The PDK used here is IHP SG13G2 with a modified .lib file: the timing, capacitance and power values were changed, while the .lef, .gds and wire RC files are unchanged. All results below are for the modified .lib, and differ from what the original PDK gives.

--- src/rtl/ram_pkg.sv ---
// rtl/ram_pkg.sv - shared constants, init FSM states and lane helper for sync_ram_bwe
package ram_pkg;

    localparam int RDW_OLD = 0;
    localparam int RDW_NEW = 1;

    typedef enum logic {
        CLEAR,
        READY
    } init_state_t;

    function automatic int lane_count(input int data_width);
        return data_width / 8;
    endfunction

endpackage

--- src/rtl/ram_init_seq.sv ---
// rtl/ram_init_seq.sv - post-reset clear sequencer: walks every address once, then releases the port
module ram_init_seq
    import ram_pkg::*;
#(
    parameter int ADDR_WIDTH = 6
) (
    input  logic                  clk,
    input  logic                  rst,
    output logic                  init_busy,
    output logic                  clr_we,
    output logic [ADDR_WIDTH-1:0] clr_addr
);

    localparam logic [ADDR_WIDTH-1:0] LAST_ADDR = '1;

    init_state_t           state, state_nxt;
    logic [ADDR_WIDTH-1:0] ptr, ptr_nxt;

    always_ff @(posedge clk) begin
        if (rst) begin
            state <= CLEAR;
            ptr   <= '0;
        end else begin
            state <= state_nxt;
            ptr   <= ptr_nxt;
        end
    end

    always_comb begin
        state_nxt = state;
        ptr_nxt   = ptr;
        init_busy = 1'b0;
        clr_we    = 1'b0;
        case (state)
            CLEAR: begin
                init_busy = 1'b1;
                clr_we    = 1'b1;
                ptr_nxt   = ptr + ADDR_WIDTH'(1);
                if (ptr == LAST_ADDR) begin
                    state_nxt = READY;
                end
            end
            READY: begin
                state_nxt = READY;
            end
        endcase
    end

    assign clr_addr = ptr;

endmodule

--- src/rtl/sync_ram_bwe.sv ---
// rtl/sync_ram_bwe.sv - byte-enable simple-dual-port RAM; SYNC_RAM_OUT_REG_EN adds an output register stage
module sync_ram_bwe
    import ram_pkg::*;
#(
    parameter int                    DATA_WIDTH = 8,
    parameter int                    ADDR_WIDTH = 6,
    parameter int                    RDW_MODE   = RDW_OLD,
    parameter logic [DATA_WIDTH-1:0] INIT_VALUE = '0
) (
    input  logic                              clk,
    input  logic                              rst,
    input  logic                              we,
    input  logic [lane_count(DATA_WIDTH)-1:0] be,
    input  logic [ADDR_WIDTH-1:0]             write_addr,
    input  logic [DATA_WIDTH-1:0]             data,
    input  logic                              re,
    input  logic [ADDR_WIDTH-1:0]             read_addr,
    output logic [DATA_WIDTH-1:0]             q,
    output logic                              q_valid,
    output logic                              init_busy
);

    localparam int LANES = lane_count(DATA_WIDTH);
    localparam int DEPTH = 1 << ADDR_WIDTH;

    generate
        if ((DATA_WIDTH % 8) != 0 || DATA_WIDTH == 0) begin : g_bad_width
            $error("sync_ram_bwe: DATA_WIDTH must be a non-zero multiple of 8");
        end
    endgenerate

    logic                  clr_we;
    logic [ADDR_WIDTH-1:0] clr_addr;

    ram_init_seq #(
        .ADDR_WIDTH (ADDR_WIDTH)
    ) u_init_seq (
        .clk       (clk),
        .rst       (rst),
        .init_busy (init_busy),
        .clr_we    (clr_we),
        .clr_addr  (clr_addr)
    );

    logic [DATA_WIDTH-1:0] mem [DEPTH];

    // The clear sequencer owns the write port until it finishes.
    always_ff @(posedge clk) begin
        if (clr_we) begin
            mem[clr_addr] <= INIT_VALUE;
        end else if (we) begin
            for (int i = 0; i < LANES; i++) begin
                if (be[i]) begin
                    mem[write_addr][8*i +: 8] <= data[8*i +: 8];
                end
            end
        end
    end

    logic                  rd_ok;
    logic [DATA_WIDTH-1:0] rd_word;

    assign rd_ok = re && !init_busy;

    // Write-first bypass: merge enabled lanes of the incoming write into the read word.
    always_comb begin
        rd_word = mem[read_addr];
        if (RDW_MODE == RDW_NEW && we && !init_busy && write_addr == read_addr) begin
            for (int i = 0; i < LANES; i++) begin
                if (be[i]) begin
                    rd_word[8*i +: 8] = data[8*i +: 8];
                end
            end
        end
    end

    logic [DATA_WIDTH-1:0] q_arr;
    logic                  v_arr;

    always_ff @(posedge clk) begin
        if (rst) begin
            q_arr <= '0;
            v_arr <= 1'b0;
        end else begin
            v_arr <= rd_ok;
            if (rd_ok) begin
                q_arr <= rd_word;
            end
        end
    end

`ifdef SYNC_RAM_OUT_REG_EN
    logic [DATA_WIDTH-1:0] q_out;
    logic                  v_out;

    always_ff @(posedge clk) begin
        if (rst) begin
            q_out <= '0;
            v_out <= 1'b0;
        end else begin
            v_out <= v_arr;
            if (v_arr) begin
                q_out <= q_arr;
            end
        end
    end

    assign q       = q_out;
    assign q_valid = v_out;
`else
    assign q       = q_arr;
    assign q_valid = v_arr;
`endif

endmodule

--- config.mk ---
export PLATFORM = ihp-sg13g2
export DESIGN_NAME = sync_ram_bwe
export DESIGN_NICKNAME = d
export VERILOG_FILES = /design/src/rtl/ram_pkg.sv /design/src/rtl/ram_init_seq.sv /design/src/rtl/sync_ram_bwe.sv
export SDC_FILE = /design/constraint.sdc
export NUM_CORES = 1
export LEC_CHECK = 0
export BUFFER_PORTS_ARGS = -buffer_cell sg13g2_buf_4
export CAP_MARGIN = 20
export CORE_MARGIN = 20
export CORE_UTILIZATION = 30
export DETAILED_ROUTE_END_ITERATION = 7
export LIB_FILES = /design/modified/sg13g2_stdcell_typ_1p20V_25C.lib
export PLACE_DENSITY = 0.53
export SYNTH_ARGS = -nofsm -noshare
export SYNTH_HDL_FRONTEND = slang
export SYNTH_SLANG_ARGS = --single-unit
--- constraint.sdc ---
create_clock -name clk -period 5.3 [get_ports clk]
set_input_delay 0.53 -clock clk [delete_from_list [all_inputs] [get_ports clk]]
set_output_delay 0.53 -clock clk [all_outputs]
set_load 0.05 [all_outputs]
--- ihp-sg13g2_excerpts/config.mk ---
# Some lines of ihp-sg13g2/config.mk
# A value set with ?= is a default, which the design's own settings replace.
export DONT_USE_CELLS += \
sg13g2_lgcp_1 \
sg13g2_sighold \
sg13g2_slgcp_1 \
sg13g2_dfrbp_2
export IO_PLACER_V ?= Metal2
export IO_PLACER_H ?= Metal3
export CORE_MARGIN ?= 17.5
export PLACE_DENSITY ?= 0.65
export MIN_ROUTING_LAYER    ?= Metal2
export MAX_ROUTING_LAYER    ?= Metal5
--- ihp-sg13g2_excerpts/tech.lef ---
# Some lines of ihp-sg13g2/lef/sg13g2_tech.lef
LAYER Metal2
  TYPE ROUTING ;
  DIRECTION VERTICAL ;
  PITCH 0.48 ;
  WIDTH 0.20 ;
END Metal2
LAYER Metal3
  TYPE ROUTING ;
  DIRECTION HORIZONTAL ;
  PITCH 0.42 ;
  WIDTH 0.20 ;
END Metal3
LAYER Metal4
  TYPE ROUTING ;
  DIRECTION VERTICAL ;
  PITCH 0.48 ;
  WIDTH 0.20 ;
END Metal4
LAYER Metal5
  TYPE ROUTING ;
  DIRECTION HORIZONTAL ;
  PITCH 0.42 ;
  WIDTH 0.20 ;
END Metal5
# Some lines of ihp-sg13g2/lef/sg13g2_stdcell.lef
SITE CoreSite
  CLASS CORE ;
  SIZE 0.48 BY 3.78 ;
END CoreSite
--- ihp-sg13g2_excerpts/setRC.tcl ---
# Some lines of ihp-sg13g2/setRC.tcl
# Resistance in kohm and capacitance in pF, per um of wire. Final timing uses extracted values instead.
set_layer_rc -layer Metal2 -resistance 2.53519E-03 -capacitance 1.69121E-04
set_layer_rc -layer Metal3 -resistance 1.54329E-03 -capacitance 1.82832E-04
set_layer_rc -layer Metal4 -resistance 6.31424E-04 -capacitance 1.66454E-04
set_layer_rc -layer Metal5 -resistance 6.84051E-04 -capacitance 8.57431E-05
set_wire_rc -signal -resistance 2.07259E-03 -capacitance 1.73072E-04
set_wire_rc -clock -resistance 2.48603E-03 -capacitance 1.44812E-04
--- ihp-sg13g2_excerpts/modified/cells.lib ---
/* modified .lib: these are not the original PDK's values */
/* Excerpt of the modified library that the flow read. It holds, for a selection of cell families,
   the type with the most total area after synthesis of the first run. It also covers part of the
   worst setup path after synthesis of the first run. Delay tables are given for some arcs of that
   path, cut to the rows and columns near its slews and loads. Of an arc's conditions, only those
   that set its delay on the path are kept. Further tables are examples, with their first few index
   points only. Other cells, attributes and tables are omitted. */
/* /design/modified/sg13g2_stdcell_typ_1p20V_25C.lib (modified) */
library (sg13g2_stdcell_typ_1p20V_25C) {
  delay_model : table_lookup;
  capacitive_load_unit (1,pf);
  leakage_power_unit : "1pW";
  time_unit : "1ns";
  voltage_unit : "1V";
  nom_voltage : 1.2;
  power_lut_template (POWER_7x7ds1) {
    variable_1 : input_transition_time;
    variable_2 : total_output_net_capacitance;
  }
  lu_table_template (TIMING_DELAY_7x7ds1) {
    variable_1 : input_net_transition;
    variable_2 : total_output_net_capacitance;
  }
  power_lut_template (passive_POWER_7x1ds1) {
    variable_1 : input_transition_time;
  }
  cell (sg13g2_a22oi_1) {
    area : 10.8486;
    cell_leakage_power : 152.752;
    pin (Y) {
      direction : "output";
      function : "!((A1*A2)+(B1*B2))";
      max_capacitance : 0.3;
      timing () {
        related_pin : "A1";
        timing_sense : negative_unate;
        timing_type : combinational;
        cell_rise (TIMING_DELAY_7x7ds1) {
          index_1 ("0.0186, 0.0966, 0.174");
          index_2 ("0.001, 0.0234");
          values ( \
            "0.0627273, 0.215238", \
            "0.0951525, 0.253873", \
            "0.114435, 0.286032" \
          );
        }
      }
    }
    pin (A1) {
      direction : "input";
      capacitance : 0.00242082;
    }
    pin (A2) {
      direction : "input";
      capacitance : 0.00241464;
    }
    pin (B1) {
      direction : "input";
      capacitance : 0.00236954;
    }
    pin (B2) {
      direction : "input";
      capacitance : 0.002352;
    }
  }
  cell (sg13g2_and2_2) {
    area : 10.8864;
    cell_leakage_power : 227.146;
    pin (X) {
      direction : "output";
      function : "(A*B)";
      max_capacitance : 0.6;
      timing () {
        related_pin : "A";
        timing_sense : positive_unate;
        timing_type : combinational;
        cell_rise (TIMING_DELAY_7x7ds1) {
          index_1 ("0.0186, 0.0966");
          index_2 ("0.001, 0.0468");
          values ( \
            "0.105063, 0.204681", \
            "0.151606, 0.252301" \
          );
        }
      }
    }
    pin (A) {
      direction : "input";
      capacitance : 0.00220862;
    }
    pin (B) {
      direction : "input";
      capacitance : 0.0022213;
    }
  }
  cell (sg13g2_buf_4) {
    area : 14.5152;
    pin (X) {
      direction : "output";
      function : "A";
      max_capacitance : 1.2;
      timing () {
        related_pin : "A";
        timing_sense : positive_unate;
        timing_type : combinational;
        cell_rise (TIMING_DELAY_7x7ds1) {
          index_1 ("0.0186, 0.0966");
          index_2 ("0.0936, 0.156, 0.2592");
          values ( \
            "0.228496, 0.297171, 0.409216", \
            "0.295392, 0.363709, 0.475993" \
          );
        }
      }
    }
    pin (A) {
      direction : "input";
      capacitance : 0.00388726;
    }
  }
  cell (sg13g2_buf_8) {
    area : 23.5872;
    cell_leakage_power : 685.763;
    pin (X) {
      direction : "output";
      function : "A";
      max_capacitance : 2.4;
      timing () {
        related_pin : "A";
        timing_sense : positive_unate;
        timing_type : combinational;
        cell_rise (TIMING_DELAY_7x7ds1) {
          index_1 ("0.0186, 0.0966");
          index_2 ("0.001, 0.1872");
          values ( \
            "0.0871578, 0.200789", \
            "0.146138, 0.261604" \
          );
        }
      }
      internal_power () {
        related_pin : "A";
        rise_power (POWER_7x7ds1) {
          index_1 ("0.0186, 0.0966, 0.174");
          index_2 ("0.001, 0.1872, 0.312");
          values ( \
            "0.0435491, 0.0485297, 0.0487817", \
            "0.0426912, 0.0461376, 0.0473293", \
            "0.0432273, 0.0454163, 0.0456884" \
          );
        }
      }
    }
    pin (A) {
      direction : "input";
      capacitance : 0.00899407;
    }
  }
  cell (sg13g2_dfrbpq_1) {
    area : 48.9888;
    cell_leakage_power : 444.149;
    pin (Q) {
      direction : "output";
      function : "IQ";
      max_capacitance : 0.3;
      timing () {
        related_pin : "CLK";
        timing_sense : non_unate;
        timing_type : rising_edge;
        cell_rise (TIMING_DELAY_7x7ds1) {
          index_1 ("0.0186, 0.0966");
          index_2 ("0.001, 0.0234");
          values ( \
            "0.175069, 0.248143", \
            "0.217149, 0.290866" \
          );
        }
      }
    }
    pin (CLK) {
      direction : "input";
      capacitance : 0.00218805;
      internal_power () {
        rise_power (passive_POWER_7x1ds1) {
          index_1 ("0.0186, 0.0966, 0.174");
          values ( \
            "0.0129248, 0.0124728, 0.0125037" \
          );
        }
      }
    }
    pin (D) {
      direction : "input";
      capacitance : 0.0011215;
    }
    pin (RESET_B) {
      direction : "input";
      capacitance : 0.00401846;
    }
    ff (IQ,IQN) {
      clear : "RESET_B'";
      clocked_on : "CLK";
      next_state : "D";
    }
  }
  cell (sg13g2_inv_1) {
    area : 5.4432;
    cell_leakage_power : 77.4939;
    pin (Y) {
      direction : "output";
      function : "!(A)";
      max_capacitance : 0.3;
      timing () {
        related_pin : "A";
        timing_sense : negative_unate;
        timing_type : combinational;
        cell_rise (TIMING_DELAY_7x7ds1) {
          index_1 ("0.0186, 0.0966");
          index_2 ("0.001, 0.0234");
          values ( \
            "0.0312583, 0.129043", \
            "0.0605468, 0.193616" \
          );
        }
      }
    }
    pin (A) {
      direction : "input";
      capacitance : 0.0030395;
    }
  }
  cell (sg13g2_mux2_1) {
    area : 18.144;
    cell_leakage_power : 364.582;
    pin (X) {
      direction : "output";
      function : "(!S*A0)+(S*A1)";
      max_capacitance : 0.3;
      internal_power () {
        related_pin : "S";
        rise_power (POWER_7x7ds1) {
          index_1 ("0.0186, 0.0966, 0.174");
          index_2 ("0.001, 0.0234");
          values ( \
            "0.0121629, 0.0126729", \
            "0.0120405, 0.0125246", \
            "0.0119987, 0.0123879" \
          );
        }
      }
    }
    pin (A0) {
      direction : "input";
      capacitance : 0.00319763;
    }
    pin (A1) {
      direction : "input";
      capacitance : 0.0033173;
    }
    pin (S) {
      direction : "input";
      capacitance : 0.00580786;
    }
  }
  cell (sg13g2_mux4_1) {
    area : 38.1024;
    pin (X) {
      direction : "output";
      function : "(A0*(!S0*!S1))+(A1*(S0*!S1))+(A2*(!S0*S1))+(A3*(S0*S1))";
      max_capacitance : 0.3;
      timing () {
        related_pin : "A3";
        timing_sense : positive_unate;
        timing_type : combinational;
        cell_fall (TIMING_DELAY_7x7ds1) {
          index_1 ("0.0186, 0.0966");
          index_2 ("0.001, 0.0234, 0.039");
          values ( \
            "0.25232, 0.371309, 0.430169", \
            "0.297275, 0.416057, 0.475297" \
          );
        }
      }
      timing () {
        related_pin : "S0";
        timing_sense : negative_unate;
        timing_type : combinational;
        when : "(A2 * !A3 * S1)";
        cell_fall (TIMING_DELAY_7x7ds1) {
          index_1 ("0.174, 0.3294, 0.6408");
          index_2 ("0.001, 0.0234");
          values ( \
            "0.381737, 0.500388", \
            "0.436367, 0.554737", \
            "0.517982, 0.636747" \
          );
        }
      }
    }
    pin (A0) {
      direction : "input";
      capacitance : 0.00319976;
    }
    pin (A1) {
      direction : "input";
      capacitance : 0.0031737;
    }
    pin (A2) {
      direction : "input";
      capacitance : 0.00319821;
    }
    pin (A3) {
      direction : "input";
      capacitance : 0.00326923;
    }
    pin (S0) {
      direction : "input";
      capacitance : 0.0094861;
    }
    pin (S1) {
      direction : "input";
      capacitance : 0.00577076;
    }
  }
  cell (sg13g2_nand2_2) {
    area : 10.8864;
    cell_leakage_power : 144.536;
    pin (Y) {
      direction : "output";
      function : "!(A*B)";
      max_capacitance : 0.6;
    }
    pin (A) {
      direction : "input";
      capacitance : 0.00452921;
    }
    pin (B) {
      direction : "input";
      capacitance : 0.00462764;
    }
  }
  cell (sg13g2_nand4_1) {
    area : 10.8864;
    pin (Y) {
      direction : "output";
      function : "!(A*B*C*D)";
      max_capacitance : 0.3;
      timing () {
        related_pin : "C";
        timing_sense : negative_unate;
        timing_type : combinational;
        cell_fall (TIMING_DELAY_7x7ds1) {
          index_1 ("0.0186, 0.0966");
          index_2 ("0.001, 0.0234");
          values ( \
            "0.106906, 0.347104", \
            "0.141534, 0.387588" \
          );
        }
      }
    }
    pin (A) {
      direction : "input";
      capacitance : 0.00232553;
    }
    pin (B) {
      direction : "input";
      capacitance : 0.00243838;
    }
    pin (C) {
      direction : "input";
      capacitance : 0.00245355;
    }
    pin (D) {
      direction : "input";
      capacitance : 0.00242947;
    }
  }
  cell (sg13g2_nor2_1) {
    area : 7.2576;
    cell_leakage_power : 68.8265;
    pin (Y) {
      direction : "output";
      function : "!(A+B)";
      max_capacitance : 0.3;
      timing () {
        related_pin : "A";
        timing_sense : negative_unate;
        timing_type : combinational;
        cell_rise (TIMING_DELAY_7x7ds1) {
          index_1 ("0.0186, 0.0966, 0.174");
          index_2 ("0.001, 0.0234");
          values ( \
            "0.0654387, 0.269751", \
            "0.102353, 0.318302", \
            "0.12241, 0.360666" \
          );
        }
      }
    }
    pin (A) {
      direction : "input";
      capacitance : 0.00340556;
    }
    pin (B) {
      direction : "input";
      capacitance : 0.00326935;
    }
  }
  cell (sg13g2_o21ai_1) {
    area : 9.072;
    cell_leakage_power : 183.628;
    pin (Y) {
      direction : "output";
      function : "!((A1+A2)*B1)";
      max_capacitance : 0.3;
      timing () {
        related_pin : "A1";
        timing_sense : negative_unate;
        timing_type : combinational;
        cell_rise (TIMING_DELAY_7x7ds1) {
          index_1 ("0.0186, 0.0966, 0.174");
          index_2 ("0.001, 0.0234");
          values ( \
            "0.0835519, 0.279534", \
            "0.119185, 0.32004", \
            "0.142355, 0.354706" \
          );
        }
      }
    }
    pin (A1) {
      direction : "input";
      capacitance : 0.00300068;
    }
    pin (A2) {
      direction : "input";
      capacitance : 0.00297313;
    }
    pin (B1) {
      direction : "input";
      capacitance : 0.00285657;
    }
  }
  cell (sg13g2_or4_1) {
    area : 14.5152;
    cell_leakage_power : 156.377;
    pin (X) {
      direction : "output";
      function : "(A+B+C+D)";
      max_capacitance : 0.3;
      timing () {
        related_pin : "A";
        timing_sense : positive_unate;
        timing_type : combinational;
        cell_rise (TIMING_DELAY_7x7ds1) {
          index_1 ("0.0186, 0.0966");
          index_2 ("0.001, 0.0234");
          values ( \
            "0.104027, 0.211274", \
            "0.17037, 0.277382" \
          );
        }
      }
    }
    pin (A) {
      direction : "input";
      capacitance : 0.00243258;
    }
    pin (B) {
      direction : "input";
      capacitance : 0.00234732;
    }
    pin (C) {
      direction : "input";
      capacitance : 0.00231653;
    }
    pin (D) {
      direction : "input";
      capacitance : 0.00223935;
    }
  }
  cell (sg13g2_tiehi) {
    area : 7.2576;
    cell_leakage_power : 55.1628;
    pin (L_HI) {
      direction : "output";
      function : "1";
    }
  }
  cell (sg13g2_xor2_1) {
    area : 14.5152;
    cell_leakage_power : 284.618;
    pin (X) {
      direction : "output";
      function : "(A^B)";
      max_capacitance : 0.3;
      timing () {
        related_pin : "A";
        timing_sense : non_unate;
        timing_type : combinational;
        cell_rise (TIMING_DELAY_7x7ds1) {
          index_1 ("0.0186, 0.0966");
          index_2 ("0.001, 0.0234");
          values ( \
            "0.0540281, 0.175414", \
            "0.0803524, 0.205866" \
          );
        }
      }
    }
    pin (A) {
      direction : "input";
      capacitance : 0.00499838;
    }
    pin (B) {
      direction : "input";
      capacitance : 0.00446798;
    }
  }
}
The following results are with the modified .lib, not the original.
---- Use of the excerpt's cells after synthesis of the first run ----
cells by type
  cell                           count  area of all instances (µm²)
  dfrbpq_1                       528    25866.1
  mux2_1                         543    9852.2
  mux4_1                         143    5448.6
  buf_8                          58     1368.1
  buf_4                          43     624.2
  nand2_2                        40     435.5
  and2_2                         16     174.2
  nor2_1                         23     166.9
  a22oi_1                        13     141.0
  nand4_1                        9      98.0
  xor2_1                         4      58.1
  o21ai_1                        4      36.3
  inv_1                          6      32.7
  or4_1                          1      14.5
  tiehi                          1      7.3
  types not in the excerpt (20)  213    2128.3
  all cells                      1645   46451.8

---- Worst setup path after synthesis of the first run, arc by arc ----
No wires, ideal clock.
start of the path
  kind .................................... input port to flip-flop
  input arrival ........................... 0.5300 ns
arc by arc
  cell     arc      edges         slew at the input (ns)  fanout  load capacitance (pF)  arc delay (ns)
  buf_8    A to X   rise to rise  0.0000                  9       0.0829                 0.1229
  buf_8    A to X   rise to rise  0.0833                  10      0.0921                 0.1924
  buf_4    A to X   rise to rise  0.0941                  10      0.1130                 0.3145
  mux4_1   S0 to X  rise to fall  0.1978                  1       0.0032                 0.4019
  mux4_1   A3 to X  fall to fall  0.0612                  1       0.0023                 0.2838
  nand2_1  A to Y   fall to rise  0.0724                  1       0.0025                 0.0576
  nand4_1  C to Y   rise to fall  0.0612                  1       0.0011                 0.1272
at the end point
  arrival time ............................ 2.0302 ns
  required time ........................... 5.1391 ns
  path slack .............................. 3.1088 ns

The following results are with the modified .lib, not the original.
==> key figures, run 1 <==
Status
  – Status: finished with violations
  – Failing checks: fanout limit

Timing
  – Worst Max-Slew Pin Slew: 1.218 ns
  – Endpoints failing setup: 0
  – Post-route setup TNS: 0 ns
  – Pins over their fanout limit: 1
  – Final worst path period share: 0.6358
  – Min Clock Period, post-route: 3.370 ns
  – Final hold vios: 0
  – Final Max Slew Viols: 0
  – Clock Skew: 0.02001 ns
  – RSZ-0062 raised after global routing: false
  – F_max: 296.8 MHz
  – Slew HR: 0.5143
  – Post-route worst setup slack: 1.930 ns

Synth
  – Leading area contributor after synthesis: dfrbpq_1
  – Register area share after synthesis: 0.5568
  – Cell count after synthesis: 1645
  – Area contributors post-synth: dfrbpq_1 56%, mux2_1 21%, mux4_1 12%
  – Synthesized flop and latch total: 528
  – Yosys Warn Count: 1
  – Syn_area_per_cell: 28.24 um2
  – Primary FF master, synth: dfrbpq_1
  – Post-Syn Area: 46450 um2
  – Synth unique cells: 35
  – Share of the synthesized area in the top cell type: 0.5568

Global route
  – Grt Metal4 use: 0.0007521
  – Routing usage on Metal3: 0.1120
  – Antenna violations before repair: 0
  – GRT Util Overall: 0.06383
  – Largest net degree at the start of global routing: 17
  – Global routing's busiest layer: Metal2
  – Grt total ovfl: 0
  – First-pass GRT wire length: 133100 um
  – Vias in the first global route: 15569
  – GRT Metal2 Usage: 0.1455

Worst setup path
  – Startpoint Class: flip-flop
  – CP max FO: 8
  – Reg-to-Reg Start: u_init_seq.state
  – Worst Setup End Kind: flip-flop
  – WP data required: 5.73 ns
  – Crit path DAT: 3.80 ns
  – CP Class: reg2reg
  – Cell depth of the worst flop-to-flop path: 6
  – Reg2Reg Setup Slack: 1.93 ns
  – RR Endpoint: mem[53][2]

Power
  – Power Total: 0.01099 W
  – Max IR drop VDD: 0.003500 V
  – Pwr dens: 206.1 nW/um2
  – LEAKAGE: 6353 nW

Place
  – Placed Area: 48930 um2
  – # port buffers: 34
  – Dpl ws: 1.662 ns
  – DPL Wire Length: 68130 um
  – Final RePlAce weighted congestion: 0.4618

Worst hold path
  – Worst hold path type: in2reg
  – Startpoint of the worst hold path: read_addr[0]
  – Hold path cells: 3
  – Hold Path End: q[1]

Clocking
  – Post-CTS sizing: 0
  – H-tree depth: 4
  – CTS Root Cell: buf_16
  – TritonCTS sink count: 528
  – Worst-path clk slew: 0.04 ns
  – CTS tree: done
  – Setup bufs post-CTS: 0
  – Clk Latency, worst-skew pair: 0.59 ns
  – Deepest clock path buffer count: 3
  – Cts bufs inserted: 83
  – Hold buffers post-CTS: 0

Final layout
  – Final Core Density: 0.3484
  – Layout cell share with drive strength beyond 1: 0.08838
  – Area taken by multi-input logic gates: 17580 um2
  – Post-layout net count: 2276
  – Finished Cell Area: 53330 um2
  – Fillers: 9249
  – ANT cells: 0
  – P&R area growth vs syn: 14.80%
  – Reg area: 25870 um2

Floorplan
  – Die area: 187900 um2
  – Die W: 433.5 um
  – Site Rows: 103
  – Initial Utilization: 0.3035
  – DIE HEIGHT: 433.5 um
  – Ports: 35
  – Core area: 153100 um2
  – Tap cell count: 0

Drt
  – Vias per cell: 6.106
  – Iteration-0 DRC Markers: 567
  – DRC: 0
  – Routed Antenna Nets: 0
  – Routed WL: 92330 um
  – Avg WL per Cell: 40.80 um
  – Metal2 WL: 46790 um
  – WL Metal3: 44130 um
  – DR pass1 iterations: 4
  – Vias: 13818
  – WL Metal4: 1407 um

Run
  – Max cap viols: 0
## cell usage in the layout, fill, tap and decap left out, types with 3 or more instances in the layout
cell and count:
mux2_1 543, dfrbpq_1 528, tiehi 528, buf_1 146, mux4_1 143, buf_16 97, nand2_2 40, buf_4 35
nand2_1 33, nor2_1 23, and2_1 16, nor2b_1 16, and2_2 16, nand3_1 13, a22oi_1 13, nor3_1 9
nand4_1 9, nand2b_1 7, inv_1 6, a221oi_1 6, buf_2 6, and4_1 4, xor2_1 4, o21ai_1 4
a21oi_2 3, a21oi_1 3
## worst max path at each step
stage | start | endpoint | slack [ns] | depth (start not counted)
5_1_grt | u_init_seq.state | mem[53][2] | 1.61 | 6
6_report | u_init_seq.state | mem[53][2] | 1.93 | 6
2_1_floorplan | read_addr[2] | q[5] | 3.11 | 7
4_1_cts | u_init_seq.state | mem[53][2] | 1.91 | 6
3_5_place_dp | we | mem[22][4] | 1.66 | 6
3_3_place_gp | be | mem[22][5] | 1.65 | 6
## worst max-delay path: stages (launching register included)
cell	delay, ns
dfrbpq_1	0.30
nand3_1	0.22
buf_1	0.39
mux2_1	0.31
nor2_1	0.86
nand2_2	0.77
mux2_1	0.36
## cell type report
class | count | share of cell area
sequential | 528 | 0.4850
multi-input combinational | 917 | 0.3296
clock buffer | 97 | 0.08251
tie | 528 | 0.07186
timing repair buffer | 187 | 0.03042
inverter | 6 | 0.0006124
## metrics by stage
step                instances  hold slack [ns]
finish                   2263           0.3212
global route             2263           0.2653
CTS                      2263           0.2694
detailed placement       2166           0.3908
global placement         2166           0.3893
floorplan                2172           0.3715
## power breakdown
group | total (W) | internal [W] | switching [W]
clock network | 0.00433 | 0.00312 | 0.00121
logic | 0.000356 | 0.000213 | 0.000142
registers | 0.00630 | 0.00630 | 0.00000384
total | 0.0110 | 0.00963 | 0.00135
## Yosys cell counts, drive strengths merged, types with 4 or more instances
cell type / n
a21oi: 6
a221oi: 6
a22oi: 13
and2: 32
and4: 4
buf: 193
dfrbpq: 528
inv: 6
mux2: 544
mux4: 143
nand2: 73
nand2b: 7
nand3: 13
nand4: 9
nor2: 25
nor2b: 16
nor3: 9
o21ai: 4
xor2: 4
## cell families after synthesis
family                 share of synthesized area
multiplexers                              0.3298
flip-flops                                0.5568
buffers and inverters                    0.06464
AND/OR/NAND/NOR                          0.03922
AO/OA/AOI/OAI                           0.007762
XOR/XNOR                                0.001562
other                                  0.0001562
## state kept, by name, indices dropped and copies added, names as in the netlist
| signal | cells |
|---|---|
| u_init_seq.state | 1 |
| q | 8 |
| q_valid | 1 |
| u_init_seq.clr_addr | 6 |
| mem | 512 |
## layer usage
metal   part of all wire  up-vias
Metal2              0.51     6437
Metal3              0.48      125
Metal1                 -     7256
Metal4             0.015        0
Metal5                 0        -
Note: power is estimated with default switching activity, not from simulation.
==> run 2: changes to the inputs <==
--- a/config.mk
+++ b/config.mk
@@ -11,7 +11,7 @@
 export CORE_UTILIZATION = 30
 export DETAILED_ROUTE_END_ITERATION = 7
 export LIB_FILES = /design/modified/sg13g2_stdcell_typ_1p20V_25C.lib
-export PLACE_DENSITY = 0.53
+export PLACE_DENSITY = 0.55
 export SYNTH_ARGS = -nofsm -noshare
 export SYNTH_HDL_FRONTEND = slang
 export SYNTH_SLANG_ARGS = --single-unit
==> constraint.sdc (replaced) <==
create_clock -name clk -period 2.8 [get_ports clk]
set_input_delay 0.28 -clock clk [delete_from_list [all_inputs] [get_ports clk]]
set_output_delay 0.28 -clock clk [all_outputs]
set_load 0.05 [all_outputs]
The following results are with the modified .lib, not the original.
==> run 2 against run 1 <==
The flow still finishes with violations (fanout limit); global-route usage is essentially flat; combinational power increased by 99%; largest power group unchanged; worst setup slack lost 1.7 ns; non-clock buffer count increased by 70; final cell count up 3.1%; critical path type unchanged.
==> key figures, run 2 (synthesis results as in run 1) <==
Global route
  – Largest net degree at the start of global routing: 17 (unchanged)
  – GRT Util Overall: 0.06364 (-0.0001874)
  – First-pass GRT wire length: 132900 um (-0.15%)
  – Antenna violations before repair: 0 (unchanged)
  – Grt total ovfl: 0 (unchanged)
  – Vias in the first global route: 15681 (+0.72%)

Clocking
  – Post-CTS sizing: 0 (unchanged)
  – TritonCTS sink count: 528 (unchanged)
  – Cts bufs inserted: 83 (unchanged)
  – CTS Root Cell: buf_16
  – Worst-path clk slew: 0.04 ns (about the same)
  – H-tree depth: 4 (unchanged)
  – Deepest clock path buffer count: 3 (unchanged)
  – CTS tree: done
  – Clk Latency, worst-skew pair: 0.59 ns (about the same)

Floorplan
  – Site Rows: 103 (unchanged)
  – Ports: 35 (unchanged)
  – Tap cell count: 0 (unchanged)
  – Die W: 433.5 um (unchanged)
  – Core area: 153100 um2 (unchanged)
  – Initial Utilization: 0.3035 (unchanged)
  – DIE HEIGHT: 433.5 um (unchanged)
  – Die area: 187900 um2 (unchanged)

Run
  – Max cap viols: 0 (unchanged)

Drt
  – DR pass1 iterations: 4 (unchanged)
  – Metal2 WL: 47620 um (+1.8%)
  – DRC: 0 (unchanged)
  – Routed Antenna Nets: 0 (unchanged)
  – WL Metal4: 1526 um (+8.5%)
  – WL Metal3: 43190 um (-2.1%)
  – Iteration-0 DRC Markers: 555 (-2.1%)
  – Avg WL per Cell: 39.58 um (-3.0%)
  – Routed WL: 92340 um (about the same)
  – Vias: 14158 (+2.5%)
  – Vias per cell: 6.069 (-0.61%)

Final layout
  – Most frequent cells in the layout: 543 x mux2_1, 528 x dfrbpq_1, 528 x tiehi
  – Area taken by multi-input logic gates: 17580 um2 (unchanged)
  – Finished Cell Area: 54700 um2 (+2.6%)
  – Post-layout net count: 2346 (+3.1%)
  – Fillers: 9163 (-0.93%)
  – Reg area: 25870 um2 (unchanged)
  – P&R area growth vs syn: 17.76%
  – Most common cell after layout, fill and taps aside: mux2_1
  – Layout cell share with drive strength beyond 1: 0.1299 (+0.04150)
  – Number of flip-flops in the largest register: 512 (unchanged)
  – Reg with most FFs: mem
  – ANT cells: 0 (unchanged)

Place
  – # port buffers: 34 (unchanged)
  – Placed Area: 50020 um2 (+2.2%)
  – Dpl ws: -0.01625 ns (-1.678 ns)
  – DPL Wire Length: 68220 um (+0.13%)
  – Final RePlAce weighted congestion: 0.4660 (+0.91%)

Timing
  – Endpoints failing setup: 0 (unchanged)
  – Slew HR: 0.7049 (+0.1906)
  – Clock Skew: 0.01413 ns (-0.005877 ns)
  – Worst Max-Slew Pin Slew: 0.7399 ns (-0.4780 ns)
  – Final hold vios: 0 (unchanged)
  – Final worst path period share: 0.9318 (+0.2960)
  – Post-route worst setup slack: 0.1910 ns (-1.739 ns)
  – Pins over their fanout limit: 1 (unchanged)
  – F_max: 383.3 MHz (+29%)
  – Min Clock Period, post-route: 2.609 ns (-0.7608 ns)
  – Post-route setup TNS: 0 ns (unchanged)
  – Final Max Slew Viols: 0 (unchanged)

Worst setup path
  – RR Endpoint: mem[38][6]
  – CP Class: reg2reg
  – Crit path DAT: 3.05 ns (-0.75 ns)
  – Critical Path Source: u_init_seq.state
  – Reg-to-Reg Start: u_init_seq.state
  – WP data required: 3.24 ns (-2.49 ns)
  – CP max-delay cell: nor2_1
  – Reg2Reg Setup Slack: 0.19 ns (-1.74 ns)
  – Crit-path cells: nand3_1 -> buf_1 -> mux2_1 -> nor2_1 -> and2_2 -> mux2_1
  – Top cell by count, worst path: mux2_1
  – Cell depth of the worst flop-to-flop path: 6 (unchanged)
  – CP max FO: 8 (unchanged)
  – Worst stage delay on the critical path: 0.50 ns (-0.36 ns)
  – Worst Setup End Kind: flip-flop
  – Startpoint Class: flip-flop

Worst hold path
  – Worst hold path type: in2reg
  – Hold Path End: u_init_seq.state
  – Hold path cells: 3 (unchanged)
  – Startpoint of the worst hold path: rst

Power
  – LEAKAGE: 6301 nW (-0.80%)
  – Power Total: 0.02083 W (+90%)
  – Pwr dens: 380.8 nW/um2 (+85%)
  – Max IR drop VDD: 0.006934 V (+98%)

Status
  – Status: finished with violations
  – Failing checks: fanout limit
==> run 2: cell types whose count changed in the layout (fill, tap and decap cells not counted), sizes merged <==
cell	before	now
buf	284	354
==> run 2: metrics by stage <==
step | utilization | hold slack, ns | std cells
floorplan | - | 0.3715 | 2172
global placement | 0.3268 | 0.3905 | 2221
detailed placement | 0.3268 | 0.3902 | 2221
CTS | 0.3555 | 0.09010 | 2318
global route | 0.3574 | 0.06805 | 2333
finish | 0.3574 | 0.1567 | 2333
==> run 2: per-layer routing <==
layer | track usage | up-vias | share of wire
Metal5 | 0 | - | 0.000032
Metal4 | 0.00002212 | 2 | 0.017
Metal3 | 0.1085 | 108 | 0.47
Metal2 | 0.1498 | 6630 | 0.52
Metal1 | - | 7418 | -
==> run 2: layout make-up <==
class,count,area share
multi-input cells,917,0.3213
repair buffers,257,0.05476
flip-flops and latches,528,0.4729
clock buffers,97,0.08043
tie cells,528,0.07005
inverters,6,0.0005970
==> run 2: worst max-delay path by stage <==
stage / slack [ns] / to / cells after the start
floorplan: 0.86 / mem[41][0] / 9
global placement: -0.04 / mem[54][5] / 8
detailed placement: -0.02 / mem[54][7] / 8
CTS: 0.03 / mem[54][1] / 7
global route: -0.008 / mem[50][2] / 8
finish: 0.19 / mem[38][6] / 6
==> run 2: what timing repair did <==
item | 4_1_cts | 5_1_grt
setup buffers | 0 | 15
hold buffers | 0 | 0
hold endpoints to repair | 0 | 0
endpoints found under the setup margin | 0 | 269
==> run 2: power breakdown <==
group	switching, W	internal [W]
combinational	0.000278	0.000431
sequential	0.00000727	0.0119
clock	0.00228	0.00590
total	0.00256	0.0183
==> run 2: worst max-delay path: cells and delay by family, from the launching register on <==
family / cells / cell delay, ns
buffers and inverters: 1 / 0.32
DFF: 1 / 0.29
muxes: 2 / 0.60
and+or+nand+nor: 3 / 1.24
==> run 3: changes to the inputs <==
==> constraint.sdc (replaced) <==
create_clock -name clk -period 2.8 [get_ports clk]
set_input_delay 0.14 -clock clk [delete_from_list [all_inputs] [get_ports clk]]
set_output_delay 0.14 -clock clk [all_outputs]
set_load 0.05 [all_outputs]
The following results are with the modified .lib, not the original.
==> run 3 against run 2 <==
The flow still finishes with violations (fanout limit); core utilization decreased by 0.35 points; sequential share of layout area up 0.46 points; critical path depth rose by 2; sequential power hardly changed; sequential cell count stayed put; clock power is essentially flat; wire length rose by 0.65%; final cell count decreased by 0.94%; first-iteration DRC count fell by 2.9%; die area unchanged; combinational power down 2%; count of clock-buffer cells in the layout unchanged; largest cell class unchanged; largest power group unchanged; highest routed layer unchanged.
==> key figures, run 3 (synthesis results as in run 1) <==
Global route
  – First-pass GRT wire length: 133900 um (+0.76%)
  – Vias in the first global route: 15959 (+1.8%)
  – Global routing's busiest layer: Metal2
  – Antenna violations before repair: 0 (unchanged)
  – Grt total ovfl: 0 (unchanged)
  – GRT Metal2 Usage: 0.1481 (-0.001637)
  – Grt Metal4 use: 0.0005309 (+0.0005088)
  – Routing usage on Metal3: 0.1110 (+0.002547)
  – GRT Util Overall: 0.06410 (+0.0004586)
  – Largest net degree at the start of global routing: 17 (unchanged)

Drt
  – Vias: 14076 (-0.58%)
  – Iteration-0 DRC Markers: 539 (-2.9%)
  – DRC: 0 (unchanged)
  – Routed WL: 92950 um (+0.65%)
  – Routed Antenna Nets: 0 (unchanged)
  – DR pass1 iterations: 4 (unchanged)
  – Vias per cell: 6.091 (+0.37%)
  – Avg WL per Cell: 40.22 um (+1.6%)

Final layout
  – Final Core Density: 0.3539 (-0.003474)
  – Layout cell share with drive strength beyond 1: 0.1207 (-0.009149)
  – Reg with most FFs: mem
  – Finished Cell Area: 54170 um2 (-0.97%)
  – Most frequent cells in the layout: 543 x mux2_1, 528 x dfrbpq_1, 528 x tiehi
  – Number of flip-flops in the largest register: 512 (unchanged)
  – Most common cell after layout, fill and taps aside: mux2_1
  – ANT cells: 0 (unchanged)
  – P&R area growth vs syn: 16.62%
  – Post-layout net count: 2324 (-0.94%)

Clocking
  – Cts bufs inserted: 83 (unchanged)
  – TritonCTS sink count: 528 (unchanged)
  – H-tree depth: 4 (unchanged)
  – CTS tree: done
  – Deepest clock path buffer count: 3 (unchanged)
  – CTS Root Cell: buf_16
  – Worst-path clk slew: 0.04 ns (about the same)
  – Clk Latency, worst-skew pair: 0.58 ns (about the same)

Power
  – Comb power frac: 0.034 (about the same)
  – Internal: 0.01825 W (about the same)
  – Max IR drop VDD: 0.004481 V (-35%)
  – Switch Pwr: 0.002579 W (+0.60%)
  – Sequential Power Share: 0.573 (about the same)
  – Clock power share: 0.394 (about the same)
  – Pwr dens: 384.5 nW/um2 (+0.99%)
  – Sw Share: 0.1238 (+0.0007234)
  – LEAKAGE: 6322 nW (+0.32%)

Timing
  – Min Clock Period, post-route: 2.673 ns (+0.06443 ns)
  – Final hold vios: 0 (unchanged)
  – Worst hold margin: 0.1156 ns (-0.04108 ns)
  – Pins over their fanout limit: 1 (unchanged)
  – Final Max Slew Viols: 0 (unchanged)
  – RSZ-0062 raised after global routing: false
  – Worst Max-Slew Pin Slew: 0.7036 ns (-0.03629 ns)
  – Final worst path period share: 0.9548 (+0.02301)
  – F_max: 374.0 MHz (-2.4%)
  – Clock Skew: 0.009894 ns (-0.004235 ns)
  – Endpoints failing setup: 0 (unchanged)
  – Slew HR: 0.7194 (+0.01447)
  – Post-route setup TNS: 0 ns (unchanged)

Worst setup path
  – RR Endpoint: mem[53][0]
  – CP Class: reg2reg
  – Cell depth of the worst flop-to-flop path: 8 (+2)
  – Crit path DAT: 3.11 ns (+0.06 ns)
  – CP max FO: 8 (unchanged)
  – Critical Path Source: u_init_seq.state
  – Reg-to-Reg Start: u_init_seq.state
  – WP data required: 3.24 ns (about the same)
  – Worst Setup End Kind: flip-flop
  – Reg2Reg Setup Slack: 0.13 ns (-0.06 ns)
  – Startpoint Class: flip-flop

Floorplan
  – Ports: 35 (unchanged)
  – DIE HEIGHT: 433.5 um (unchanged)
  – Die area: 187900 um2 (unchanged)
  – Site Rows: 103 (unchanged)
  – Tap cell count: 0 (unchanged)
  – Core area: 153100 um2 (unchanged)
  – Initial Utilization: 0.3035 (unchanged)
  – Die W: 433.5 um (unchanged)

Status
  – Status: finished with violations
  – Failing checks: fanout limit

Worst hold path
  – Startpoint of the worst hold path: read_addr[5]
  – Hold path cells: 4 (+1)
  – Worst hold path type: in2reg
  – Hold Path End: q[1]

Place
  – DPL Wire Length: 68730 um (+0.75%)
  – Placed Area: 49680 um2 (-0.68%)
  – Final RePlAce weighted congestion: 0.4637 (-0.49%)
  – # port buffers: 34 (unchanged)

Run
  – Max cap viols: 0 (unchanged)
## run 3: worst max-delay path, cell delays in order (launching register included)
cell	delay, ns
dfrbpq_1	0.28
nand3_1	0.16
buf_4	0.20
buf_1	0.14
mux2_1	0.23
nor2b_1	0.21
buf_2	0.43
nand2_2	0.54
mux2_1	0.34
## run 3: through the flow
step	total power, W	std cells	setup WS (ns)
floorplan	0.01264	2172	0.8561
global placement	0.01277	2207	0.005603
detailed placement	0.01277	2207	-0.05411
CTS	0.02088	2309	0.1050
global route	0.02119	2311	0.003330
finish	0.02083	2311	0.1265
## run 3: worst max-delay path by stage
stage	end	slack (ns)	cells after the start
2_1_floorplan	mem[41][0]	0.86	9
3_3_place_gp	mem[33][4]	0.006	7
3_5_place_dp	mem[63][6]	-0.05	7
4_1_cts	mem[61][0]	0.11	6
5_1_grt	mem[60][0]	0.003	8
6_report	mem[53][0]	0.13	8
## run 3: what timing repair did
item	4_1_cts	5_1_grt
setup buffers	3	2
resized for setup	0	1
pin swaps	1	0
endpoints found under the setup margin	73	11
hold buffers	2	0
endpoints found under the hold margin	8	0
## run 3: area by class of cell
cell class | count | area (um2)
inverters | 6 | 32.66
flip-flops and latches | 528 | 25870
clock buffers | 97 | 4400
tie cells | 528 | 3832
multi-input cells | 917 | 17580
fillers | 9182 | 98890
repair buffers | 235 | 2464
## run 3: routing by layer
layer	wire length, um	up-vias
Metal5	9	-
Metal4	493	3
Metal3	43950	68
Metal2	48500	6635
Metal1	-	7370
## run 3: power groups by stage
stage	clock network (W)	logic [W]	registers [W]
3_3_place_gp	0	0.000689	0.0121
6_report	0.00820	0.000699	0.0119
3_5_place_dp	0	0.000688	0.0121
4_1_cts	0.00826	0.000691	0.0119
2_1_floorplan	0	0.000564	0.0121
5_1_grt	0.00852	0.000740	0.0119
